<file path="src/rtl/pipe_controller_v2.sv">
// Control unit for a 5-stage RV32I pipeline: decode in D, E/M/W control registers, branch resolution in E.
// Optional macro CTRL_PERF_EN adds retired-instruction and taken-branch/jump counters.
module pipe_controller_v2 #(
   parameter int unsigned ACW   = 4,
   parameter int unsigned CNT_W = 32
) (
   input  logic           clk,
   input  logic           reset,
   input  logic [6:0]     opD,
   input  logic [2:0]     funct3D,
   input  logic           funct7b5D,
   input  logic           validD,
   output logic [2:0]     immsrcD,
   output logic           illegalD,
   input  logic           stallE,
   input  logic           flushE,
   input  logic           flushM,
   input  logic           zeroE,
   input  logic           ltE,
   input  logic           ltuE,
   output logic [1:0]     pcsrcE,
   output logic [ACW-1:0] alucontrolE,
   output logic           alusrcaE,
   output logic           alusrcbE,
   output logic           resultsrcEb0,
   output logic           memwriteM,
   output logic [2:0]     funct3M,
   output logic           regwriteM,
   output logic           regwriteW,
`ifdef CTRL_PERF_EN
   output logic [CNT_W-1:0] instretW,
   output logic [CNT_W-1:0] brtakenE,
`endif
   output logic [1:0]     resultsrcW
);

   localparam logic [3:0] ALU_ADD  = 4'd0;
   localparam logic [3:0] ALU_SUB  = 4'd1;
   localparam logic [3:0] ALU_AND  = 4'd2;
   localparam logic [3:0] ALU_OR   = 4'd3;
   localparam logic [3:0] ALU_XOR  = 4'd4;
   localparam logic [3:0] ALU_SLT  = 4'd5;
   localparam logic [3:0] ALU_SLTU = 4'd6;
   localparam logic [3:0] ALU_SLL  = 4'd7;
   localparam logic [3:0] ALU_SRL  = 4'd8;
   localparam logic [3:0] ALU_SRA  = 4'd9;
   localparam logic [3:0] ALU_PASSB = 4'd10;

   if (ACW < 4) begin : g_acw_check
      $error("ACW must be at least 4");
   end
   if (CNT_W < 1) begin : g_cnt_check
      $error("CNT_W must be at least 1");
   end

   logic       regwrite_d, memwrite_d, branch_d, jump_d, jalr_d;
   logic       alusrca_d, alusrcb_d, legal_d;
   logic [1:0] resultsrc_d;
   logic [3:0] alu_d, alu_f3_d;

   logic       regwriteE, memwriteE, jumpE, jalrE, branchE, validE;
   logic [1:0] resultsrcE, resultsrcM;
   logic [2:0] funct3E;
   logic       taken_e;

   // R/I-type arithmetic selection; funct7b5 picks sub (R only) and sra
   always_comb begin
      alu_f3_d = ALU_ADD;
      case (funct3D)
         3'b000:  alu_f3_d = (funct7b5D && opD == 7'b0110011) ? ALU_SUB : ALU_ADD;
         3'b001:  alu_f3_d = ALU_SLL;
         3'b010:  alu_f3_d = ALU_SLT;
         3'b011:  alu_f3_d = ALU_SLTU;
         3'b100:  alu_f3_d = ALU_XOR;
         3'b101:  alu_f3_d = funct7b5D ? ALU_SRA : ALU_SRL;
         3'b110:  alu_f3_d = ALU_OR;
         default: alu_f3_d = ALU_AND;
      endcase
   end

   always_comb begin
      regwrite_d  = 1'b0;
      memwrite_d  = 1'b0;
      branch_d    = 1'b0;
      jump_d      = 1'b0;
      jalr_d      = 1'b0;
      alusrca_d   = 1'b0;
      alusrcb_d   = 1'b0;
      resultsrc_d = 2'b00;
      immsrcD     = 3'b000;
      alu_d       = ALU_ADD;
      legal_d     = 1'b1;
      case (opD)
         7'b0000011: begin regwrite_d = 1'b1; resultsrc_d = 2'b01; alusrcb_d = 1'b1; end
         7'b0100011: begin memwrite_d = 1'b1; alusrcb_d = 1'b1; immsrcD = 3'b001; end
         7'b0110011: begin regwrite_d = 1'b1; alu_d = alu_f3_d; end
         7'b0010011: begin regwrite_d = 1'b1; alusrcb_d = 1'b1; alu_d = alu_f3_d; end
         7'b1100011: begin branch_d = 1'b1; immsrcD = 3'b010; alu_d = ALU_SUB; end
         7'b1101111: begin regwrite_d = 1'b1; jump_d = 1'b1; resultsrc_d = 2'b10; immsrcD = 3'b011; end
         7'b1100111: begin regwrite_d = 1'b1; jalr_d = 1'b1; resultsrc_d = 2'b10; alusrcb_d = 1'b1; end
         7'b0110111: begin regwrite_d = 1'b1; immsrcD = 3'b100; alu_d = ALU_PASSB; end
         7'b0010111: begin regwrite_d = 1'b1; alusrca_d = 1'b1; alusrcb_d = 1'b1; immsrcD = 3'b100; end
         default:    legal_d = 1'b0;
      endcase
   end

   assign illegalD = validD & ~legal_d;

`ifdef CTRL_PERF_EN
   logic illegalE, validM, illegalM, validW, illegalW;
`endif

   // E register: reset > flushE > stallE > load; bubbles in D never write, branch or jump
   always_ff @(posedge clk) begin
      if (reset || flushE) begin
         regwriteE   <= 1'b0;
         resultsrcE  <= 2'b00;
         memwriteE   <= 1'b0;
         jumpE       <= 1'b0;
         jalrE       <= 1'b0;
         branchE     <= 1'b0;
         alucontrolE <= '0;
         alusrcaE    <= 1'b0;
         alusrcbE    <= 1'b0;
         funct3E     <= 3'b000;
         validE      <= 1'b0;
`ifdef CTRL_PERF_EN
         illegalE    <= 1'b0;
`endif
      end else if (!stallE) begin
         regwriteE   <= regwrite_d & validD;
         resultsrcE  <= resultsrc_d;
         memwriteE   <= memwrite_d & validD;
         jumpE       <= jump_d & validD;
         jalrE       <= jalr_d & validD;
         branchE     <= branch_d & validD;
         alucontrolE <= ACW'(alu_d);
         alusrcaE    <= alusrca_d;
         alusrcbE    <= alusrcb_d;
         funct3E     <= funct3D;
         validE      <= validD;
`ifdef CTRL_PERF_EN
         illegalE    <= illegalD;
`endif
      end
   end

   assign resultsrcEb0 = resultsrcE[0];

   always_comb begin
      taken_e = 1'b0;
      case (funct3E)
         3'b000:  taken_e = zeroE;
         3'b001:  taken_e = ~zeroE;
         3'b100:  taken_e = ltE;
         3'b101:  taken_e = ~ltE;
         3'b110:  taken_e = ltuE;
         3'b111:  taken_e = ~ltuE;
         default: taken_e = 1'b0;
      endcase
   end

   always_comb begin
      pcsrcE = 2'b00;
      if (validE && jalrE)
         pcsrcE = 2'b10;
      else if (validE && (jumpE || (branchE && taken_e)))
         pcsrcE = 2'b01;
   end

   // M register advances even while E is stalled
   always_ff @(posedge clk) begin
      if (reset || flushM) begin
         regwriteM  <= 1'b0;
         resultsrcM <= 2'b00;
         memwriteM  <= 1'b0;
         funct3M    <= 3'b000;
`ifdef CTRL_PERF_EN
         validM     <= 1'b0;
         illegalM   <= 1'b0;
`endif
      end else begin
         regwriteM  <= regwriteE;
         resultsrcM <= resultsrcE;
         memwriteM  <= memwriteE;
         funct3M    <= funct3E;
`ifdef CTRL_PERF_EN
         validM     <= validE;
         illegalM   <= illegalE;
`endif
      end
   end

   always_ff @(posedge clk) begin
      if (reset) begin
         regwriteW  <= 1'b0;
         resultsrcW <= 2'b00;
`ifdef CTRL_PERF_EN
         validW     <= 1'b0;
         illegalW   <= 1'b0;
`endif
      end else begin
         regwriteW  <= regwriteM;
         resultsrcW <= resultsrcM;
`ifdef CTRL_PERF_EN
         validW     <= validM;
         illegalW   <= illegalM;
`endif
      end
   end

`ifdef CTRL_PERF_EN
   // Free-running wrap-around counters
   always_ff @(posedge clk) begin
      if (reset) begin
         instretW <= '0;
         brtakenE <= '0;
      end else begin
         if (validW && !illegalW)
            instretW <= instretW + CNT_W'(1);
         if (validE && !stallE && pcsrcE != 2'b00)
            brtakenE <= brtakenE + CNT_W'(1);
      end
   end
`endif

endmodule

</file>
<file path="config.mk">
export PLATFORM = asap7
export DESIGN_NAME = pipe_controller_v2
export DESIGN_NICKNAME = d
export VERILOG_FILES = /design/src/rtl/pipe_controller_v2.sv
export SDC_FILE = /design/constraint.sdc
export NUM_CORES = 1
export LEC_CHECK = 0
export BUFFER_PORTS_ARGS = -buffer_cell BUFx2_ASAP7_75t_R
export CORE_MARGIN = 2
export CORE_UTILIZATION = 45
export CORNER = BC
export DETAILED_ROUTE_END_ITERATION = 12
export GPL_ROUTABILITY_DRIVEN = 0
export PLACE_DENSITY = 0.73
export SLEW_MARGIN = 10
export SYNTH_ARGS = -nofsm -noshare
export SYNTH_HDL_FRONTEND = slang
export SYNTH_SLANG_ARGS = --single-unit
</file>
<file path="constraint.sdc">
# times in ps, capacitances in fF
create_clock -name clk -period 210 [get_ports clk]
set_input_delay 0 -clock clk [delete_from_list [all_inputs] [get_ports clk]]
set_output_delay 0 -clock clk [all_outputs]
set_load 0.5 [all_outputs]
</file>
<file path="asap7_excerpts/config.mk">
# Some lines of asap7/config.mk
# A value set with ?= is a default, which the design's own settings replace.
export DONT_USE_CELLS          = *x1p*_ASAP7* *xp*_ASAP7*
export DONT_USE_CELLS          += SDF* ICG*
export IO_PLACER_H             ?= M4
export IO_PLACER_V             ?= M5
export PLACE_DENSITY ?= 0.60
export MIN_ROUTING_LAYER       ?= M2
export MIN_CLK_ROUTING_LAYER   ?= M4
export MAX_ROUTING_LAYER       ?= M7
</file>
<file path="asap7_excerpts/tech.lef">
# Some lines of asap7/lef/asap7_tech_1x_201209.lef
LAYER M1
  TYPE ROUTING ;
  DIRECTION VERTICAL ;
  PITCH 0.036 ;
  WIDTH 0.018 ;
END M1
LAYER M2
  TYPE ROUTING ;
  DIRECTION HORIZONTAL ;
  WIDTH 0.018 ;
  PITCH 0.045 0.036 ;
END M2
LAYER M3
  TYPE ROUTING ;
  DIRECTION VERTICAL ;
  PITCH 0.036 ;
  WIDTH 0.018 ;
END M3
LAYER M4
  TYPE ROUTING ;
  DIRECTION HORIZONTAL ;
  PITCH 0.048 ;
  WIDTH 0.024 ;
END M4
LAYER M5
  TYPE ROUTING ;
  DIRECTION VERTICAL ;
  PITCH 0.048 ;
  WIDTH 0.024 ;
END M5
LAYER M6
  TYPE ROUTING ;
  DIRECTION HORIZONTAL ;
  PITCH 0.064 ;
  WIDTH 0.032 ;
END M6
LAYER M7
  TYPE ROUTING ;
  DIRECTION VERTICAL ;
  PITCH 0.064 ;
  WIDTH 0.032 ;
  TYPE ROUTING ;
  DIRECTION VERTICAL ;
END M7
# Some lines of asap7/lef/asap7sc7p5t_28_R_1x_220121a.lef
SITE asap7sc7p5t
  CLASS CORE ;
  SIZE 0.054 BY 0.270 ;
END asap7sc7p5t
</file>
<file path="asap7_excerpts/setRC.tcl">
# Some lines of asap7/setRC.tcl
# kohm/um and fF/um, for estimates until the routed wires are extracted.
set_layer_rc -layer M2 -resistance 4.62311E-02 -capacitance 1.84542E-01
set_layer_rc -layer M3 -resistance 3.63251E-02 -capacitance 1.53955E-01
set_layer_rc -layer M4 -resistance 2.03083E-02 -capacitance 1.89434E-01
set_layer_rc -layer M5 -resistance 1.93005E-02 -capacitance 1.71593E-01
set_layer_rc -layer M6 -resistance 1.18619E-02 -capacitance 1.76146E-01
set_layer_rc -layer M7 -resistance 1.25311E-02 -capacitance 1.47030E-01
set_wire_rc -signal -resistance 3.23151E-02 -capacitance 1.73323E-01
set_wire_rc -clock -resistance 5.13971E-02 -capacitance 1.44549E-01
</file>
<file path="asap7_excerpts/cells.lib">
/* Excerpt of the cell library that the flow read, with its values unchanged. Cells: for some kinds
   of gate, the type with the most instances after synthesis of the first run. It also covers part
   of the worst setup path after layout of the first run. Some of that path's arcs have their delay
   table, with only the index points near the path's slews and loads. The other tables are samples,
   cut to their first index points. Units and nominal conditions, the same in each file, are given
   once. Other cells, attributes and tables are omitted. */
/* asap7/lib/NLDM/asap7sc7p5t_AO_RVT_FF_nldm_211120.lib.gz */
library (asap7sc7p5t_AO_RVT_FF_nldm_211120) {
  delay_model : table_lookup;
  capacitive_load_unit (1,ff);
  leakage_power_unit : "1pW";
  time_unit : "1ps";
  voltage_unit : "1V";
  nom_temperature : 0;
  nom_voltage : 0.77;
  operating_conditions (PVT_0P77V_0C) {
    process : 1;
    temperature : 0;
    voltage : 0.77;
  }
  lu_table_template (delay_template_7x7_x1) {
    variable_1 : input_net_transition;
    variable_2 : total_output_net_capacitance;
  }
  cell (AO21x1_ASAP7_75t_R) {
    area : 0.08748;
    pin (Y) {
      direction : output;
      function : "(A1 * A2) + (B)";
      timing () {
        related_pin : "A1";
        timing_sense : positive_unate;
        timing_type : combinational;
        cell_fall (delay_template_7x7_x1) {
          index_1 ("5, 10");
          index_2 ("0.72, 1.44, 2.88");
          values ( \
            "14.2571, 16.4411, 20.2241", \
            "15.7496, 17.9323, 21.7202" \
          );
        }
      }
    }
    pin (A1) {
      direction : input;
      capacitance : 0.620008;
      rise_capacitance : 0.620008;
      fall_capacitance : 0.611597;
    }
    pin (A2) {
      direction : input;
      capacitance : 0.634173;
      rise_capacitance : 0.634173;
      fall_capacitance : 0.634001;
    }
    pin (B) {
      direction : input;
      capacitance : 0.634463;
      rise_capacitance : 0.626818;
      fall_capacitance : 0.634463;
    }
  }
}
/* asap7/lib/NLDM/asap7sc7p5t_INVBUF_RVT_FF_nldm_220122.lib.gz */
library (asap7sc7p5t_INVBUF_RVT_FF_nldm_211120) {
  lu_table_template (delay_template_7x7_x1) {
    variable_1 : input_net_transition;
    variable_2 : total_output_net_capacitance;
  }
  cell (BUFx2_ASAP7_75t_R) {
    area : 0.0729;
    pin (Y) {
      direction : output;
      function : "A";
      timing () {
        related_pin : "A";
        timing_sense : positive_unate;
        timing_type : combinational;
        cell_fall (delay_template_7x7_x1) {
          index_1 ("5, 10, 20");
          index_2 ("1.44, 2.88");
          values ( \
            "13.3951, 15.6055", \
            "15.033, 17.2451", \
            "18.1586, 20.3794" \
          );
        }
      }
    }
    pin (A) {
      direction : input;
      capacitance : 0.577042;
      rise_capacitance : 0.577042;
      fall_capacitance : 0.576706;
    }
  }
  cell (INVx1_ASAP7_75t_R) {
    area : 0.04374;
    leakage_power () {
      value : 32.6162;
    }
    pin (Y) {
      direction : output;
      function : "!A";
    }
    pin (A) {
      direction : input;
      capacitance : 0.683716;
      rise_capacitance : 0.683678;
      fall_capacitance : 0.683716;
    }
  }
}
/* asap7/lib/NLDM/asap7sc7p5t_OA_RVT_FF_nldm_211120.lib.gz */
library (asap7sc7p5t_OA_RVT_FF_nldm_211120) {
  lu_table_template (delay_template_7x7_x1) {
    variable_1 : input_net_transition;
    variable_2 : total_output_net_capacitance;
  }
  cell (OA211x2_ASAP7_75t_R) {
    area : 0.11664;
    leakage_power () {
      value : 109.87;
    }
    pin (Y) {
      direction : output;
      function : "(A1 * B * C) + (A2 * B * C)";
    }
    pin (A1) {
      direction : input;
      capacitance : 0.541166;
      rise_capacitance : 0.536639;
      fall_capacitance : 0.541166;
    }
    pin (A2) {
      direction : input;
      capacitance : 0.570419;
      rise_capacitance : 0.570067;
      fall_capacitance : 0.570419;
    }
    pin (B) {
      direction : input;
      capacitance : 0.437017;
      rise_capacitance : 0.437017;
      fall_capacitance : 0.430291;
    }
    pin (C) {
      direction : input;
      capacitance : 0.447261;
      rise_capacitance : 0.447261;
      fall_capacitance : 0.439142;
    }
  }
  cell (OA21x2_ASAP7_75t_R) {
    area : 0.10206;
    pin (Y) {
      direction : output;
      function : "(A1 * B) + (A2 * B)";
      timing () {
        related_pin : "A1";
        timing_sense : positive_unate;
        timing_type : combinational;
        cell_fall (delay_template_7x7_x1) {
          index_1 ("5, 10");
          index_2 ("1.44, 2.88");
          values ( \
            "16.9888, 19.4744", \
            "18.0556, 20.5361" \
          );
        }
      }
    }
    pin (A1) {
      direction : input;
      capacitance : 0.618357;
      rise_capacitance : 0.61012;
      fall_capacitance : 0.618357;
    }
    pin (A2) {
      direction : input;
      capacitance : 0.64849;
      rise_capacitance : 0.64849;
      fall_capacitance : 0.648421;
    }
    pin (B) {
      direction : input;
      capacitance : 0.636321;
      rise_capacitance : 0.636321;
      fall_capacitance : 0.629252;
    }
  }
}
/* asap7/lib/NLDM/asap7sc7p5t_SIMPLE_RVT_FF_nldm_211120.lib.gz */
library (asap7sc7p5t_SIMPLE_RVT_FF_nldm_250407) {
  lu_table_template (delay_template_7x7) {
    variable_1 : input_net_transition;
    variable_2 : total_output_net_capacitance;
  }
  power_lut_template (power_template_7x7) {
    variable_1 : input_transition_time;
    variable_2 : total_output_net_capacitance;
  }
  cell (AND2x2_ASAP7_75t_R) {
    area : 0.08748;
    pin (Y) {
      direction : output;
      function : "(A * B)";
      timing () {
        related_pin : "A";
        timing_sense : positive_unate;
        timing_type : combinational;
        cell_fall (delay_template_7x7) {
          index_1 ("20, 40");
          index_2 ("1.44, 2.88");
          values ( \
            "19.8157, 22.0731", \
            "25.0816, 27.4386" \
          );
        }
      }
    }
    pin (A) {
      direction : input;
      capacitance : 0.565527;
      rise_capacitance : 0.565527;
      fall_capacitance : 0.554236;
    }
    pin (B) {
      direction : input;
      capacitance : 0.577011;
      rise_capacitance : 0.576139;
      fall_capacitance : 0.577011;
    }
  }
  cell (NOR2x1_ASAP7_75t_R) {
    area : 0.08748;
    cell_leakage_power : 45.8729;
    leakage_power () {
      value : 45.8729;
    }
    pin (Y) {
      direction : output;
      function : "(!A * !B)";
      internal_power () {
        related_pin : "B";
        rise_power (power_template_7x7) {
          index_1 ("5, 10");
          index_2 ("0.72, 1.44");
          values ( \
            "0.582777, 0.596245", \
            "0.567803, 0.578972" \
          );
        }
      }
    }
    pin (A) {
      direction : input;
      capacitance : 1.08944;
      rise_capacitance : 1.05275;
      fall_capacitance : 1.08944;
    }
    pin (B) {
      direction : input;
      capacitance : 1.10419;
      rise_capacitance : 1.10419;
      fall_capacitance : 1.10223;
    }
  }
}
/* asap7/lib/NLDM/asap7sc7p5t_SEQ_RVT_FF_nldm_220123.lib */
library (asap7sc7p5t_SEQ_RVT_FF_nldm_220123) {
  lu_table_template (delay_template_7x7) {
    variable_1 : input_net_transition;
    variable_2 : total_output_net_capacitance;
  }
  power_lut_template (passive_power_template_7x1) {
    variable_1 : input_transition_time;
  }
  cell (DFFHQNx1_ASAP7_75t_R) {
    area : 0.2916;
    leakage_power () {
      value : 150.698;
    }
    pin (QN) {
      direction : output;
      function : "IQN";
      timing () {
        related_pin : "CLK";
        timing_sense : non_unate;
        timing_type : rising_edge;
        cell_fall (delay_template_7x7) {
          index_1 ("20, 40");
          index_2 ("1.44, 2.88, 5.76");
          values ( \
            "40.0331, 45.8049, 54.6668", \
            "43.9543, 49.7248, 58.5865" \
          );
        }
      }
    }
    pin (CLK) {
      direction : input;
      capacitance : 0.52201;
      rise_capacitance : 0.517449;
      fall_capacitance : 0.52201;
      internal_power () {
        when : "(!D * !QN)";
        fall_power (passive_power_template_7x1) {
          index_1 ("5, 10, 20");
          values ( \
            "0.729938, 0.724046, 0.718802" \
          );
        }
      }
    }
    pin (D) {
      direction : input;
      capacitance : 0.62135;
      rise_capacitance : 0.62135;
      fall_capacitance : 0.619256;
    }
    ff (IQN,IQNN) {
      clocked_on : "CLK";
      next_state : "!D";
    }
  }
}
</file>
## Cells and area after synthesis of the first run, for the excerpt's cell types

Cells by type:

| cell type | count | area (µm²) |
|---|---|---|
| INVx1 | 29 | 1.268 |
| DFFHQNx1 | 27 | 7.873 |
| NOR2x1 | 19 | 1.662 |
| OA211x2 | 10 | 1.166 |
| AND2x2 | 8 | 0.700 |
| OA21x2 | 7 | 0.714 |
| AO21x1 | 5 | 0.437 |
| BUFx2 | 4 | 0.292 |
| types not in the excerpt (24) | 56 | 5.847 |
| all cells | 165 | 19.960 |

## Cell delays on the worst setup path of the routed design of the first run

Loads are pin plus wire capacitance. Wire resistance can move a delay away from a plain table lookup.

| start of the path | value |
|---|---|
| kind | reg2out |
| launch clock arrival | 36.1 ps |

Arcs:

| cell type | timing arc | edges | input wire delay (ps) | input slew (ps) | output load (fF) | arc delay (ps) | output arrival (ps) |
|---|---|---|---|---|---|---|---|
| DFFHQNx1 | CLK->QN | rise->fall | 0.0 | 30.7 | 3.13 | 48.6 | 84.7 |
| AND2x2 | A->Y | fall->fall | 0.1 | 26.4 | 1.76 | 22.0 | 106.8 |
| AO21x1 | B->Y | fall->fall | 0.1 | 8.5 | 0.67 | 15.6 | 122.5 |
| AO21x1 | A1->Y | fall->fall | 0.0 | 7.1 | 0.85 | 15.3 | 137.8 |
| OA21x2 | A1->Y | fall->fall | 0.1 | 7.9 | 0.60 | 16.2 | 154.1 |
| BUFx2 | A->Y | fall->fall | 0.0 | 5.9 | 0.73 | 12.6 | 166.7 |

| end of the path | value |
|---|---|
| data arrival time | 166.8 ps |
| required time | 210.0 ps |
| path slack | 43.2 ps |

==> impl_metrics.tcl, run 1 <==
set metrics [dict create \
    synth-simple-area-share_pct 29.4 \
    p_leak_nw 15.6 \
    finalCritPeriodShare_pct 79.4 \
    grt_setup_unrepaired "no" \
    crit_fanout 4 \
    irDropWorstVdd_uv 2840 \
    clockBufferDepth 2 \
    use_m3_pct 8.99 \
    fmaxAchievable_mhz 6000 \
    die-area_um2 114 \
    synth.distinct_cells 32 \
    cp_slowest_cell "DFFHQNx1" \
    root_buffer "BUFx2" \
    report.final.slew_viol_count 0 \
    fin_setup_tns_ps 0 \
    layout-drive-gt1-share_pct 49.3 \
    path_clk_slew_ps 33 \
    post_synth_xor_area_fraction_pct 1.61 \
    hold_viol 0 \
    antenna_left 0 \
    start_kind "register" \
    overflow 0 \
    drtIter0Drc 48 \
    vias 1522 \
    fin_skew_ps 1.93 \
    busiest_layer "M3" \
    path_class "reg2out" \
    drc 0 \
    die_y_um 10.7 \
    core.rowCount 24 \
    ioPinCount 41 \
    cts_tree "built" \
    outcome "complete, no violations" \
    drt-pass1-iter-count 3 \
    syn_area_per_cell_um2 0.121 \
    layout_min_cycle_time_ps 167 \
    grt_max_degree 24 \
    die_w_um 10.7 \
    htree_levels 1 \
    crit_required_ps 210 \
    synth_comb_area_leader "simple AND/OR/NAND/NOR gates" \
    final_cell_mix "BUFx2 (64), INVx1 (29), DFFHQNx1 (27)" \
    max_cap_violations 0 \
    end_kind "primary output" \
    wirelength_um 402 \
    syn-num-nets 185 \
    start_util_pct 46.8 \
    power.total_uw 337 \
    grtUsageTotal_pct 4.37 \
    synth_fa_ha_area_share_pct 0 \
    avgRoutedWirePerCell_um 1.49 \
    hold_path_class "in2reg" \
    crit_top_cell "AO21x1" \
    slew_headroom_pct 79.5 \
    io_buffers 40 \
    synth_cells 165 \
    antenna_cells 0 \
    netlist_area_um2 20.0 \
    clk_latency_ps 36 \
    cts_resized 0 \
    area_delta_synth_final_pct 26.7 \
    grt_use_m2_pct 8.72 \
    grt_pass1_vias 1478 \
    m4_usage_pct 1.54 \
    nNetsFinal 242 \
    critPathArrivalTime_ps 167 \
    yosysWarnings 1 \
    setup_violations 0 \
    dp_hpwl_um 322 \
    worst_pin_slew_ps 65.8 \
    synth_seq_cells 27 \
    final_common_cell "BUFx2" \
    path_cells "AND2x2 > AO21x1 > AO21x1 > OA21x2 > BUFx2" \
    cts.sinks 27 \
    viasPerCell 5.66 \
    power_density_mw_per_mm2 13300 \
    ys_seq_area_share_pct 39.4 \
    synth-compound-area-share_pct 18.5 \
    cts_buffers 3 \
    core_area_um2 42.7 \
    critPathMaxStageDelay_ps 49 \
    grt_pass1_wl_um 653 \
]
cell type report:
class / instances / area (um^2)
Multi-Input combinational cell: 98 / 9.89
Inverter: 32 / 1.47
Fill cell: 244 / 17.4
Timing Repair Buffer: 60 / 4.37
Sequential cell: 27 / 7.87
Clock buffer: 4 / 0.292
Tap cell: 48 / 1.40
report_power, final:
group / switching (mW) / leakage [nW] / internal (mW) / total [mW]
clock: 0.0565 / 0.174 / 0.0257 / 0.0822
combinational: 0.0283 / 11.0 / 0.0290 / 0.0573
sequential: 0.00223 / 4.44 / 0.196 / 0.198
total: 0.0871 / 15.6 / 0.250 / 0.337
critical path, delay by kind of cell, from the launching register on:
kind / cells / cell delay, ps
AO/OA/AOI/OAI: 3 / 47
buffers and inverters: 1 / 13
flip-flops: 1 / 49
AND/OR/NAND/NOR: 1 / 22
repair_timing:
action	4_1_cts	5_1_grt
hold endpoints to repair	18	0
setup buffers	0	0
hold buffers	20	0
endpoints found under the setup margin	0	0
per-layer routing:
| layer | part of all wire [%] | wire length, um | vias up |
|---|---|---|---|
| M1 | - | - | 652 |
| M2 | 38 | 153 | 772 |
| M3 | 47 | 189 | 77 |
| M4 | 9.5 | 38 | 21 |
| M5 | 5.5 | 22 | 0 |
| M6 | 0 | 0 | 0 |
| M7 | 0 | 0 | - |
kinds of logic (layout without fill, tap and decap cells):
group,after synthesis,in the layout
XOR/XNOR,2,2
AND/OR/NAND/NOR,64,64
buffers and inverters,40,96
AO/OA/AOI/OAI,32,32
flip-flops,27,27
registers in the layout (all words and copies together), names as in the netlist, 2 cells and up:
| name | cells |
|---|---|
| funct3M | 3 |
| resultsrcE | 2 |
| funct3E | 3 |
| alucontrolE | 4 |
| resultsrcW | 2 |
| resultsrcM | 2 |
cells in the mapped netlist (all sizes together):
master | n | area [um^2]
OR4 | 2 | 0.219
OA33 | 1 | 0.146
OA21 | 7 | 0.714
OAI21 | 1 | 0.117
INV | 32 | 1.47
XNOR2 | 2 | 0.321
AOI211 | 2 | 0.350
NAND2 | 9 | 0.787
AND3 | 7 | 0.627
NOR2 | 19 | 1.66
AO221 | 2 | 0.292
AOI21 | 2 | 0.233
DFFHQN | 27 | 7.87
AO21 | 5 | 0.437
OR2 | 10 | 0.875
AND4 | 3 | 0.306
BUF | 8 | 0.729
AO32 | 2 | 0.233
OR3 | 2 | 0.219
AND2 | 8 | 0.700
OA211 | 10 | 1.17
AND5 | 1 | 0.117
OR5 | 3 | 0.365
stage by stage:
step                instances  utilization, %  area [um^2]  setup WS, ps  hold slack (ps)
floorplan                 165               -         20.0          91.8             7.41
global placement          245            55.2         23.5          76.8             14.2
detailed placement        245            55.2         23.5          75.7             14.5
CTS                       269            59.3         25.3          41.1             1.02
global route              269            59.3         25.3          35.6             1.60
finish                    269            59.3         25.3          43.2             2.57
final timing paths:
kind	from	endpoint	slack (ps)	cells after the start
worst max-delay path	funct3E[1]	pcsrcE[0]	43	5
worst max register to register	funct3E[1]	funct3E[1]	117	2
worst min-delay path	stallE	memwriteE	3	2
worst min register to register	resultsrcM[0]	resultsrcW[0]	37	1
No activity file was read; power rests on OpenSTA's default activity.
==> inputs of run 2 (changes only) <==
PLACE_DENSITY = 0.75   (was 0.73)
clock period = 140 ps   (was 210 ps; I/O delays follow)
==> impl_metrics.tcl, run 2 (synthesized netlist as in run 1, its figures left out) <==
set metrics [dict create \
    drt-pass1-iter-count 3 \
    core.rowCount 24 \
    io_buffers 40 \
    setup_violations 1 \
    outcome "complete, but fails checks" \
    critPathArrivalTime_ps 167 \
    m3WireLength_um 191 \
    max_cap_violations 0 \
    worst_pin_slew_ps 60.8 \
    avgRoutedWirePerCell_um 1.46 \
    antenna_left 0 \
    path_clk_slew_ps 35 \
    start_kind "register" \
    end_kind "primary output" \
    p_leak_nw 17.1 \
    grt_pass1_wl_um 658 \
    crit_required_ps 140 \
    fin_skew_ps 3.10 \
    clk_latency_ps 38 \
    drtIter0Drc 51 \
    path_class "reg2out" \
    clockBufferDepth 2 \
    irDropWorstVdd_uv 8060 \
    finalCritPeriodShare_pct 119 \
    grtUsageTotal_pct 4.36 \
    wirelength_um 410 \
    hold_viol 0 \
    largest_register_ff_count 4 \
    fmaxAchievable_mhz 6000 \
    hold_path_class "in2reg" \
    die-area_um2 114 \
    final_cell_mix "BUFx2 (65), INVx1 (29), DFFHQNx1 (26)" \
    top_register "alucontrolE" \
    report.final.slew_viol_count 0 \
    die_w_um 10.7 \
    power_density_mw_per_mm2 22800 \
    drc 0 \
    root_buffer "BUFx2" \
    overflow 0 \
    violations "negative setup slack" \
    grt_setup_unrepaired "yes" \
    crit_fanout 4 \
    final_util_pct 62.3 \
    timing.final.ws_setup_ps -26.6 \
    placed_area_um2 24.0 \
    final_common_cell "BUFx2" \
    layout_min_cycle_time_ps 167 \
    fill_cells 230 \
    dp_hpwl_um 322 \
    grt_pass1_vias 1456 \
    ioPinCount 41 \
    wl_m4_um 31 \
    antenna_cells 0 \
    vias 1555 \
    reg_top3 "alucontrolE: 4 flops, funct3E: 3 flops, funct3M: 3 flops" \
    start_util_pct 46.8 \
    area_delta_synth_final_pct 33.3 \
    htree_levels 1 \
    cts_tree "built" \
    cts_buffers 3 \
    finalInstanceArea_um2 26.6 \
    cts.sinks 27 \
    layout-drive-gt1-share_pct 52.2 \
    grt_max_degree 17 \
    slew_headroom_pct 81.0 \
    core_area_um2 42.7 \
    nNetsFinal 253 \
    die_y_um 10.7 \
    hold_slack_ps 2.14 \
    viasPerCell 5.55 \
    wl_m2_um 164 \
]
==> run 2: cell types whose count changed in the layout (fill, tap and decap cells not counted) <==
cell / delta
DFFHQNx1: -1
BUFx24: +1
DFFHQNx2: +1
BUFx3: +9
BUFx2: +1
==> run 2: final timing paths <==
kind | slack, ps | from | cells past startpoint | endpoint
worst max-delay path | -27 | funct3E[1] | 5 | pcsrcE[0]
worst min-delay path | 2 | funct3D[1] | 3 | funct3E[1]
worst max register to register | 25 | regwriteE | 4 | regwriteE
worst min register to register | 34 | resultsrcM[1] | 1 | resultsrcW[1]
==> run 2: worst max-delay path, stage by stage, from the launching register on <==
cell and delay, ps:
DFFHQNx1 49, AND2x2 21, AO21x1 16, AO21x1 14, OA21x2 16, BUFx3 12
==> run 2: stage by stage <==
stage	worst slack (ps)	power, mW	std cells	TNS (ps)
floorplan	21.8	0.365	165	0
global placement	8.79	0.389	250	0
detailed placement	7.59	0.389	250	0
CTS	-26.9	0.609	278	-26.9
global route	-29.6	0.619	280	-29.6
finish	-26.6	0.607	280	-26.6
==> run 2: layout make-up <==
type                       instances  area [um^2]  share of cell area [%]
sequential                        27         7.89                    29.6
timing repair buffer              71         5.31                    19.9
clock buffer                       4        0.656                    2.47
tap                               48         1.40                    5.26
multi-input combinational         98         9.89                    37.2
inverter                          32         1.47                    5.53
==> run 2: metal layers <==
metal	track usage [%]	up-vias	share of wire [%]
M7	0	-	0
M6	0	0	0
M5	1.84	0	5.1
M4	1.18	20	7.6
M3	8.66	71	47
M2	9.47	790	40
M1	-	674	-
==> run 2: timing repair <==
item	in CTS	in global routing
hold endpoints to repair	19	0
pin swaps	2	0
cloned	0	0
setup buffers	1	2
hold buffers	23	0
endpoints found under the setup margin	1	1
gates resized for setup	2	0
==> run 2: report_power, final <==
group / switching [mW] / internal (mW)
Sequential: 0.00328 / 0.294
Combinational: 0.0441 / 0.0481
Clock: 0.0926 / 0.125
Total: 0.140 / 0.467
==> inputs of run 3 (changes only) <==
PLACE_DENSITY = not set   (was 0.75)
PLACE_DENSITY_LB_ADDON = 0.08   (was not set)
==> impl_metrics.tcl, run 3 (synthesized netlist as in run 1, its figures left out) <==
set metrics [dict create \
    outcome "complete, but fails checks" \
    violations "negative setup slack" \
    largest_register_ff_count 4 \
    wl_m2_um 163 \
    die_y_um 10.7 \
    drc 0 \
    path_class "reg2out" \
    max_cap_violations 0 \
    finalCritPeriodShare_pct 114 \
    hold_path_class "in2reg" \
    worst_pin_slew_ps 60.4 \
    avgRoutedWirePerCell_um 1.52 \
    setup_violations 1 \
    final_common_cell "BUFx2" \
    irDropWorstVdd_uv 3700 \
    antenna_left 0 \
    critPathArrivalTime_ps 160 \
    overflow 0 \
    p_leak_nw 16.0 \
    wirelength_um 416 \
    report.final.slew_viol_count 0 \
    vias 1584 \
    start_kind "register" \
    placed_area_um2 23.8 \
    place_ws_ps 7.61 \
    layout-drive-gt1-share_pct 50.7 \
    grt_pass1_vias 1481 \
    end_kind "primary output" \
    path_cells "AND2x2 > AO21x1 > AO21x1 > OA21x2 > BUFx3" \
    cts_tree "built" \
    nNetsFinal 246 \
    root_buffer "BUFx2" \
    fin_skew_ps 0.337 \
    cts.sinks 27 \
    path_clk_slew_ps 32 \
    power_density_mw_per_mm2 19900 \
    grt_max_degree 17 \
    finalInstanceArea_um2 25.7 \
    m3WireLength_um 195 \
    ioPinCount 41 \
    cp_top_family "compound AO/OA/AOI/OAI gates" \
    reg_top3 "alucontrolE: 4 flops, funct3E: 3 flops, funct3M: 3 flops" \
    crit_fanout 3 \
    viasPerCell 5.80 \
    hold_viol 0 \
    worst-path-buf-inv 1 \
    final_util_pct 60.2 \
    top_register "alucontrolE" \
    grt_setup_unrepaired "yes" \
    crit_required_ps 140 \
    critPathMaxStageDelay_ps 45 \
    core.rowCount 24 \
    fmaxAchievable_mhz 6250 \
    die-area_um2 114 \
    core_area_um2 42.7 \
    timing.final.ws_setup_ps -20.1 \
    layout_min_cycle_time_ps 160 \
    io_buffers 40 \
    slew_headroom_pct 81.1 \
    area_delta_synth_final_pct 28.7 \
    crit_top_cell "AO21x1" \
    start_util_pct 46.8 \
    drtIter0Drc 36 \
    grtUsageTotal_pct 4.57 \
    final_cell_mix "BUFx2 (62), INVx1 (29), DFFHQNx1 (26)" \
    fill_cells 255 \
    htree_levels 1 \
    clk_latency_ps 37 \
    cp_slowest_cell "DFFHQNx1" \
    drt-pass1-iter-count 2 \
    dp_hpwl_um 337 \
    cts_buffers 3 \
    wl_m4_um 31 \
    die_w_um 10.7 \
    clockBufferDepth 2 \
    grt_pass1_wl_um 677 \
    antenna_cells 0 \
]
-- run 3: worst reg2reg max path: cells and delay by family, from the launching register on --
kind	cells	stage delay (ps)
flops	1	51
compound gates	1	20
buf+inv	1	19
simple gates	1	7
-- run 3: worst paths after layout --
| check | start | to | slack (ps) | cells after the start |
|---|---|---|---|---|
| hold reg to reg | resultsrcM[1] | resultsrcW[1] | 34 | 1 |
| setup reg to reg | funct3E[0] | funct3E[0] | 38 | 3 |
| setup / recovery | funct3E[1] | pcsrcE[0] | -20 | 5 |
| hold / removal | opD[4] | regwriteE | 2 | 5 |
-- run 3: layout make-up --
| type | instances | area (um^2) | area share, % |
|---|---|---|---|
| multi-input combinational | 98 | 9.89 | 38.5 |
| sequential | 27 | 7.89 | 30.7 |
| timing repair buffer | 64 | 4.75 | 18.5 |
| inverter | 32 | 1.47 | 5.73 |
| tap | 48 | 1.40 | 5.45 |
| clock buffer | 4 | 0.292 | 1.14 |
-- run 3: repair_timing --
action | in CTS | in global routing
setup buffers | 2 | 0
setup endpoints to repair | 1 | 1
hold buffers | 19 | 0
hold endpoints to repair | 18 | 0
resized for setup | 2 | 0
pin swaps | 2 | 0
-- run 3: report_power, final --
group | switching [mW] | internal [mW]
Sequential | 0.00293 | 0.294
Clock | 0.0851 | 0.0385
Combinational | 0.0440 | 0.0465
Total | 0.132 | 0.379
-- run 3: stage by stage --
step	setup TNS, ps	hold slack [ps]	total power, mW	std cells
6_report	-20.1	1.86	0.511	273
4_1_cts	-20.7	0.929	0.512	273
2_1_floorplan	0	7.41	0.365	165
3_3_place_gp	0	14.1	0.387	248
5_1_grt	-26.9	0.768	0.527	273
3_5_place_dp	0	14.5	0.388	248
-- run 3: layer usage --
metal | track usage, % | vias up | share of wire [%]
M2 | 9.64 | 815 | 39
M3 | 9.10 | 86 | 47
M6 | 0 | 0 | 0
M5 | 2.25 | 0 | 6.3
M7 | 0 | - | 0
M1 | - | 660 | -
M4 | 1.25 | 23 | 7.5
